<file path="config.mk">
export PLATFORM = asap7
export DESIGN_NAME = uart_tx_fifo
export DESIGN_NICKNAME = d
export VERILOG_FILES = /design/src/rtl/uart_tx_fifo.sv
export SDC_FILE = /design/constraint.sdc
export NUM_CORES = 1
export LEC_CHECK = 0
export BUFFER_PORTS_ARGS = -buffer_cell BUFx2_ASAP7_75t_R
export CORE_UTILIZATION = 55
export CORNER = BC
export CTS_BUF_LIST = BUFx2_ASAP7_75t_R BUFx4_ASAP7_75t_R BUFx8_ASAP7_75t_R
export DETAILED_ROUTE_END_ITERATION = 8
export GPL_TIMING_DRIVEN = 0
export PLACE_DENSITY = 0.75
export SYNTH_ARGS = -nofsm -noshare
export SYNTH_HDL_FRONTEND = slang
export SYNTH_SLANG_ARGS = --single-unit
</file>
<file path="constraint.sdc">
# times in ps, capacitances in fF
create_clock -name c -period 260 [get_ports c]
set_clock_uncertainty 5 [all_clocks]
set_input_delay 78 -clock c [delete_from_list [all_inputs] [get_ports c]]
set_output_delay 78 -clock c [all_outputs]
set_load 10 [all_outputs]
</file>
<file path="src/rtl/uart_tx_fifo.sv">
// 8N1 UART transmitter, LSB first, fed from a small byte FIFO through a valid/ready write port.
// First start bit reaches txd two edges after a write into an empty idle block; wready drops only when the FIFO is full.
module uart_tx_fifo #(
    parameter int CLK_DIV = 104,
    parameter int FIFO_AW = 2
) (
    input  logic               c,
    input  logic               r,
    input  logic [7:0]         wdata,
    input  logic               wvalid,
    output logic               wready,
    output logic               txd,
    output logic               busy,
    output logic [FIFO_AW:0]   level
);

    localparam int DEPTH = 1 << FIFO_AW;
    localparam int DIV_W = $clog2(CLK_DIV);
    localparam logic [DIV_W-1:0]   DIV_LOAD   = DIV_W'(CLK_DIV - 1);
    localparam logic [FIFO_AW:0]   LEVEL_FULL = (FIFO_AW + 1)'(DEPTH);
    localparam logic [FIFO_AW:0]   LEVEL_ONE  = (FIFO_AW + 1)'(1);
    localparam logic [FIFO_AW-1:0] PTR_ONE    = FIFO_AW'(1);
    localparam logic [DIV_W-1:0]   DIV_ONE    = DIV_W'(1);

    typedef enum logic [1:0] {
        IDLE,
        START,
        DATA,
        STOP
    } state_t;

    state_t             state_q, state_d;
    logic [DIV_W-1:0]   div_q, div_d;
    logic [2:0]         bit_q, bit_d;
    logic [7:0]         shift_q, shift_d;
    logic               txd_q, txd_d;
    logic [FIFO_AW:0]   level_q, level_d;
    logic [FIFO_AW-1:0] wr_ptr_q, wr_ptr_d;
    logic [FIFO_AW-1:0] rd_ptr_q, rd_ptr_d;
    logic [7:0]         mem_q [DEPTH];

    logic push;
    logic pop;
    logic tick;
    logic have_data;

    // wready looks only at the registered level, so a full FIFO refuses a write even on a pop edge.
    assign wready    = (level_q != LEVEL_FULL);
    assign push      = wvalid & wready;
    assign tick      = (div_q == '0);
    assign have_data = (level_q != '0);

    assign txd   = txd_q;
    assign level = level_q;
    assign busy  = (state_q != IDLE) | have_data;

    always_comb begin
        state_d = state_q;
        div_d   = div_q;
        bit_d   = bit_q;
        shift_d = shift_q;
        pop     = 1'b0;

        case (state_q)
            IDLE: begin
                if (have_data) begin
                    pop     = 1'b1;
                    shift_d = mem_q[rd_ptr_q];
                    div_d   = DIV_LOAD;
                    state_d = START;
                end
            end
            START: begin
                if (tick) begin
                    div_d   = DIV_LOAD;
                    bit_d   = 3'd0;
                    state_d = DATA;
                end else begin
                    div_d = div_q - DIV_ONE;
                end
            end
            DATA: begin
                if (tick) begin
                    div_d   = DIV_LOAD;
                    shift_d = {1'b0, shift_q[7:1]};
                    if (bit_q == 3'd7) begin
                        state_d = STOP;
                    end else begin
                        bit_d = bit_q + 3'd1;
                    end
                end else begin
                    div_d = div_q - DIV_ONE;
                end
            end
            STOP: begin
                if (tick) begin
                    // Chain straight into the next start bit so queued bytes leave with no idle gap.
                    if (have_data) begin
                        pop     = 1'b1;
                        shift_d = mem_q[rd_ptr_q];
                        div_d   = DIV_LOAD;
                        state_d = START;
                    end else begin
                        state_d = IDLE;
                    end
                end else begin
                    div_d = div_q - DIV_ONE;
                end
            end
            default: state_d = IDLE;
        endcase

        // The line follows the state one edge later, which keeps txd a plain flop output.
        case (state_q)
            START:   txd_d = 1'b0;
            DATA:    txd_d = shift_q[0];
            default: txd_d = 1'b1;
        endcase

        wr_ptr_d = push ? (wr_ptr_q + PTR_ONE) : wr_ptr_q;
        rd_ptr_d = pop  ? (rd_ptr_q + PTR_ONE) : rd_ptr_q;

        case ({push, pop})
            2'b10:   level_d = level_q + LEVEL_ONE;
            2'b01:   level_d = level_q - LEVEL_ONE;
            default: level_d = level_q;
        endcase
    end

    always_ff @(posedge c) begin
        if (r) begin
            state_q  <= IDLE;
            div_q    <= '0;
            bit_q    <= '0;
            shift_q  <= '0;
            txd_q    <= 1'b1;
            level_q  <= '0;
            wr_ptr_q <= '0;
            rd_ptr_q <= '0;
        end else begin
            state_q  <= state_d;
            div_q    <= div_d;
            bit_q    <= bit_d;
            shift_q  <= shift_d;
            txd_q    <= txd_d;
            level_q  <= level_d;
            wr_ptr_q <= wr_ptr_d;
            rd_ptr_q <= rd_ptr_d;
        end
    end

    always_ff @(posedge c) begin
        if (push) begin
            mem_q[wr_ptr_q] <= wdata;
        end
    end

endmodule

</file>
==> results.json <==
{
  "status": "completed",
  "slew_violations": 0,
  "grt_max_degree": 13,
  "synth.yosys.seq_area_share": 0.396,
  "h-tree-depth": 3,
  "wl_m3_um": 353,
  "fin_util": 0.629,
  "detail_route.first_pass.iterations": 4,
  "post_detailed_route_count_of_antenna_violating_nets": 0,
  "synth.top_cell.area_share": 0.396,
  "drt_first_iter_violations": 96,
  "maximum_vdd_drop_mv": 8.58,
  "timing.critical_path.to_type": "output pin",
  "cts_root_buf": "BUFx2_ASAP7_75t_R",
  "timing_worst_slew_pin_value_ps": 58.1,
  "final_hold_viol_count": 0,
  "numPlacedInstances": 439,
  "finalPower_mw": 1.80,
  "m2_wirelength_um": 334,
  "detail_route.vias_per_cell": 6.64,
  "antenna_cells_inserted": 0,
  "port_buffers": 15,
  "crit_fanout": 8,
  "setup_tns_ps": 0,
  "initial_core_utilization": 0.564,
  "grt_first_pass_wirelength_um": 1240,
  "first_global_vias": 2805,
  "drv.max_cap_violation_count": 0,
  "clock-sinks": 62,
  "timing.max_slew.rel_slack": 0.819,
  "grt_overflow": 0,
  "fin_cells": 463,
  "place_area_sq_um": 48.6,
  "ys_ff_latch": 62,
  "vias": 3076,
  "grt_setup_unrepaired": "no",
  "main_flop_type_after_synthesis": "DFFHQNx1_ASAP7_75t_R",
  "path_clk_slew_ps": 29,
  "timing.setup.critical_path_class": "reg -> out",
  "mean_cell_area_of_the_mapped_netlist_sq_um": 0.127,
  "drive_above_1_share": 0.320,
  "grt_usage": 0.0774,
  "final_net_count": 403,
  "layout-area-overhead-vs-synth_pct": 11.5,
  "ioPinCount": 17,
  "yosysTopAreaCell": "DFFHQNx1_ASAP7_75t_R",
  "cts.path.max_buffers": 2,
  "cts-buffers-inserted": 9,
  "netlist_area_before_placement_sq_um": 45.6,
  "worst-endpoint-arrival_ps": 170,
  "dp.final_hpwl_um": 517,
  "postSynthCellCount": 358,
  "coreArea_sq_um": 80.8,
  "final_wtd_congestion": 0.539,
  "setup_violations": 0,
  "tritoncts": "done",
  "crit_path_start_kind": "flip-flop",
  "design.die.area_sq_um": 123,
  "timing.hold.ws_ps": 39.3,
  "clock.fmax_mhz": 3950,
  "synthTopCellsByArea": "DFFHQNx1_ASAP7_75t_R (40%), AO21x1_ASAP7_75t_R (11%), NOR2x1_ASAP7_75t_R (8.1%)",
  "critPathRequiredTime_ps": 177,
  "synth.distinct_cells": 33,
  "timing.final.ws_setup_ps": 6.91,
  "finalCritPeriodShare": 0.973,
  "synthesis.nets": 369,
  "final.min_clock_period_ps": 253,
  "p_leak_nw": 32.5,
  "place_worst_setup_slack_ps": 40.0,
  "clkLatencyLatePin_ps": 48,
  "die_x_um": 11.1,
  "yosysWarningCount": 1,
  "fp-row-count": 33,
  "totalWireLength_um": 760,
  "post_drt_wl_per_cell_um": 1.64,
  "die_height_um": 11.1,
  "m4_wirelength_um": 53,
  "power.density_mw_per_mm2": 35300,
  "finalInstanceArea_sq_um": 50.9,
  "drcViolationCount": 0,
  "path_class_of_the_lowest_slack_min_delay_path": "in -> reg",
  "synth-async-reset-ratio": 0
}
## power breakdown
group	leakage [nW]	switching (mW)	internal (mW)
combinational	21.8	0.454	0.464
clock	0.832	0.154	0.0641
sequential	9.85	0.0877	0.572
total	32.5	0.695	1.10
## synth_stat cells, types with 3 or more instances
| cell type | instances |
|---|---|
| OAI21x1_ASAP7_75t_R | 5 |
| XNOR2x2_ASAP7_75t_R | 6 |
| DFFHQNx1_ASAP7_75t_R | 62 |
| AOI21x1_ASAP7_75t_R | 5 |
| INVx1_ASAP7_75t_R | 34 |
| BUFx3_ASAP7_75t_R | 7 |
| AND3x1_ASAP7_75t_R | 11 |
| BUFx6f_ASAP7_75t_R | 5 |
| OR3x1_ASAP7_75t_R | 5 |
| AND4x1_ASAP7_75t_R | 11 |
| OA21x2_ASAP7_75t_R | 13 |
| NAND2x1_ASAP7_75t_R | 29 |
| AO21x1_ASAP7_75t_R | 55 |
| AND2x4_ASAP7_75t_R | 3 |
| OR4x1_ASAP7_75t_R | 3 |
| BUFx2_ASAP7_75t_R | 10 |
| BUFx4f_ASAP7_75t_R | 3 |
| OA211x2_ASAP7_75t_R | 23 |
| AO32x1_ASAP7_75t_R | 3 |
| NOR2x1_ASAP7_75t_R | 42 |
| AND2x2_ASAP7_75t_R | 8 |
## worst paths after layout
path | startpoint | end | slack [ps] | cells past startpoint
hold / removal | wdata[4] | mem_q[0][4] | 39 | 2
hold reg to reg | mem_q[3][2] | mem_q[3][2] | 41 | 2
setup reg to reg | div_q[3] | rd_ptr_q[0] | 56 | 6
setup / recovery | level[0] | busy | 7 | 5
## what timing repair did
| action | in CTS | in global routing |
|---|---|---|
| setup buffers | 0 | 8 |
| endpoints found under the setup margin | 1 | 1 |
| hold buffers | 0 | 0 |
| resized for setup | 5 | 1 |
| pin swaps | 0 | 1 |
## metal layers
metal,up-vias,track usage,part of all wire
M7,-,0,0
M6,0,0,0
M5,0,0.0253,0.024
M4,21,0.0237,0.070
M3,117,0.142,0.46
M2,1658,0.188,0.44
M1,1280,-,-
## registers in the layout, indices dropped and copies added (netlist names), named ones only
name      count
mem_q        32
shift_q       8
div_q         7
bit_q         3
level         3
rd_ptr_q      2
state_q       2
wr_ptr_q      2
txd           1
## cells in the final DEF, fill, tap and decap left out
cell type / count
AO21x2_ASAP7_75t_R: 1
AO221x1_ASAP7_75t_R: 2
OR4x1_ASAP7_75t_R: 3
INVx3_ASAP7_75t_R: 1
BUFx6f_ASAP7_75t_R: 8
AND5x1_ASAP7_75t_R: 1
INVx1_ASAP7_75t_R: 34
OAI21x1_ASAP7_75t_R: 5
AND4x1_ASAP7_75t_R: 11
OR2x2_ASAP7_75t_R: 2
OA211x2_ASAP7_75t_R: 23
INVx5_ASAP7_75t_R: 4
NAND2x1_ASAP7_75t_R: 28
AND2x2_ASAP7_75t_R: 8
AND2x4_ASAP7_75t_R: 3
XOR2x2_ASAP7_75t_R: 1
AOI21x1_ASAP7_75t_R: 5
AND4x2_ASAP7_75t_R: 1
BUFx4f_ASAP7_75t_R: 3
AND3x1_ASAP7_75t_R: 11
NAND2x2_ASAP7_75t_R: 2
XNOR2x2_ASAP7_75t_R: 6
DFFHQNx1_ASAP7_75t_R: 62
OAI22x1_ASAP7_75t_R: 1
AO32x1_ASAP7_75t_R: 3
OA21x2_ASAP7_75t_R: 13
INVx2_ASAP7_75t_R: 3
NOR2x1_ASAP7_75t_R: 42
NAND3x2_ASAP7_75t_R: 1
BUFx2_ASAP7_75t_R: 32
AO21x1_ASAP7_75t_R: 55
BUFx3_ASAP7_75t_R: 14
AO31x2_ASAP7_75t_R: 1
NOR3x1_ASAP7_75t_R: 2
OR3x1_ASAP7_75t_R: 5
## worst max-delay path, cell delays in order, from the launching register on
cell and delay [ps]:
DFFHQNx1_ASAP7_75t_R 42, BUFx6f_ASAP7_75t_R 17, AND3x1_ASAP7_75t_R 20, BUFx6f_ASAP7_75t_R 16, NAND2x2_ASAP7_75t_R 9, BUFx6f_ASAP7_75t_R 18
## logic make-up (layout without fill, tap and decap cells)
logic type / count (synthesis) / after routing / synth area share
flip-flops: 62 / 62 / 0.396
AND/OR/NAND/NOR: 120 / 120 / 0.249
buffers and inverters: 60 / 99 / 0.0869
XOR/XNOR: 7 / 7 / 0.0246
AO/OA/AOI/OAI: 109 / 109 / 0.244
## final cells by class
class	instances	area, sq um
plain buffers	25	2.49
clock buffers	9	0.656
clock inverters	7	0.598
fillers	437	30.0
inverters	35	1.55
multi-input cells	236	23.6
flip-flops and latches	62	18.1
well taps	66	1.92
repair buffers	23	1.92
Note: power is estimated with default switching activity, not from simulation.
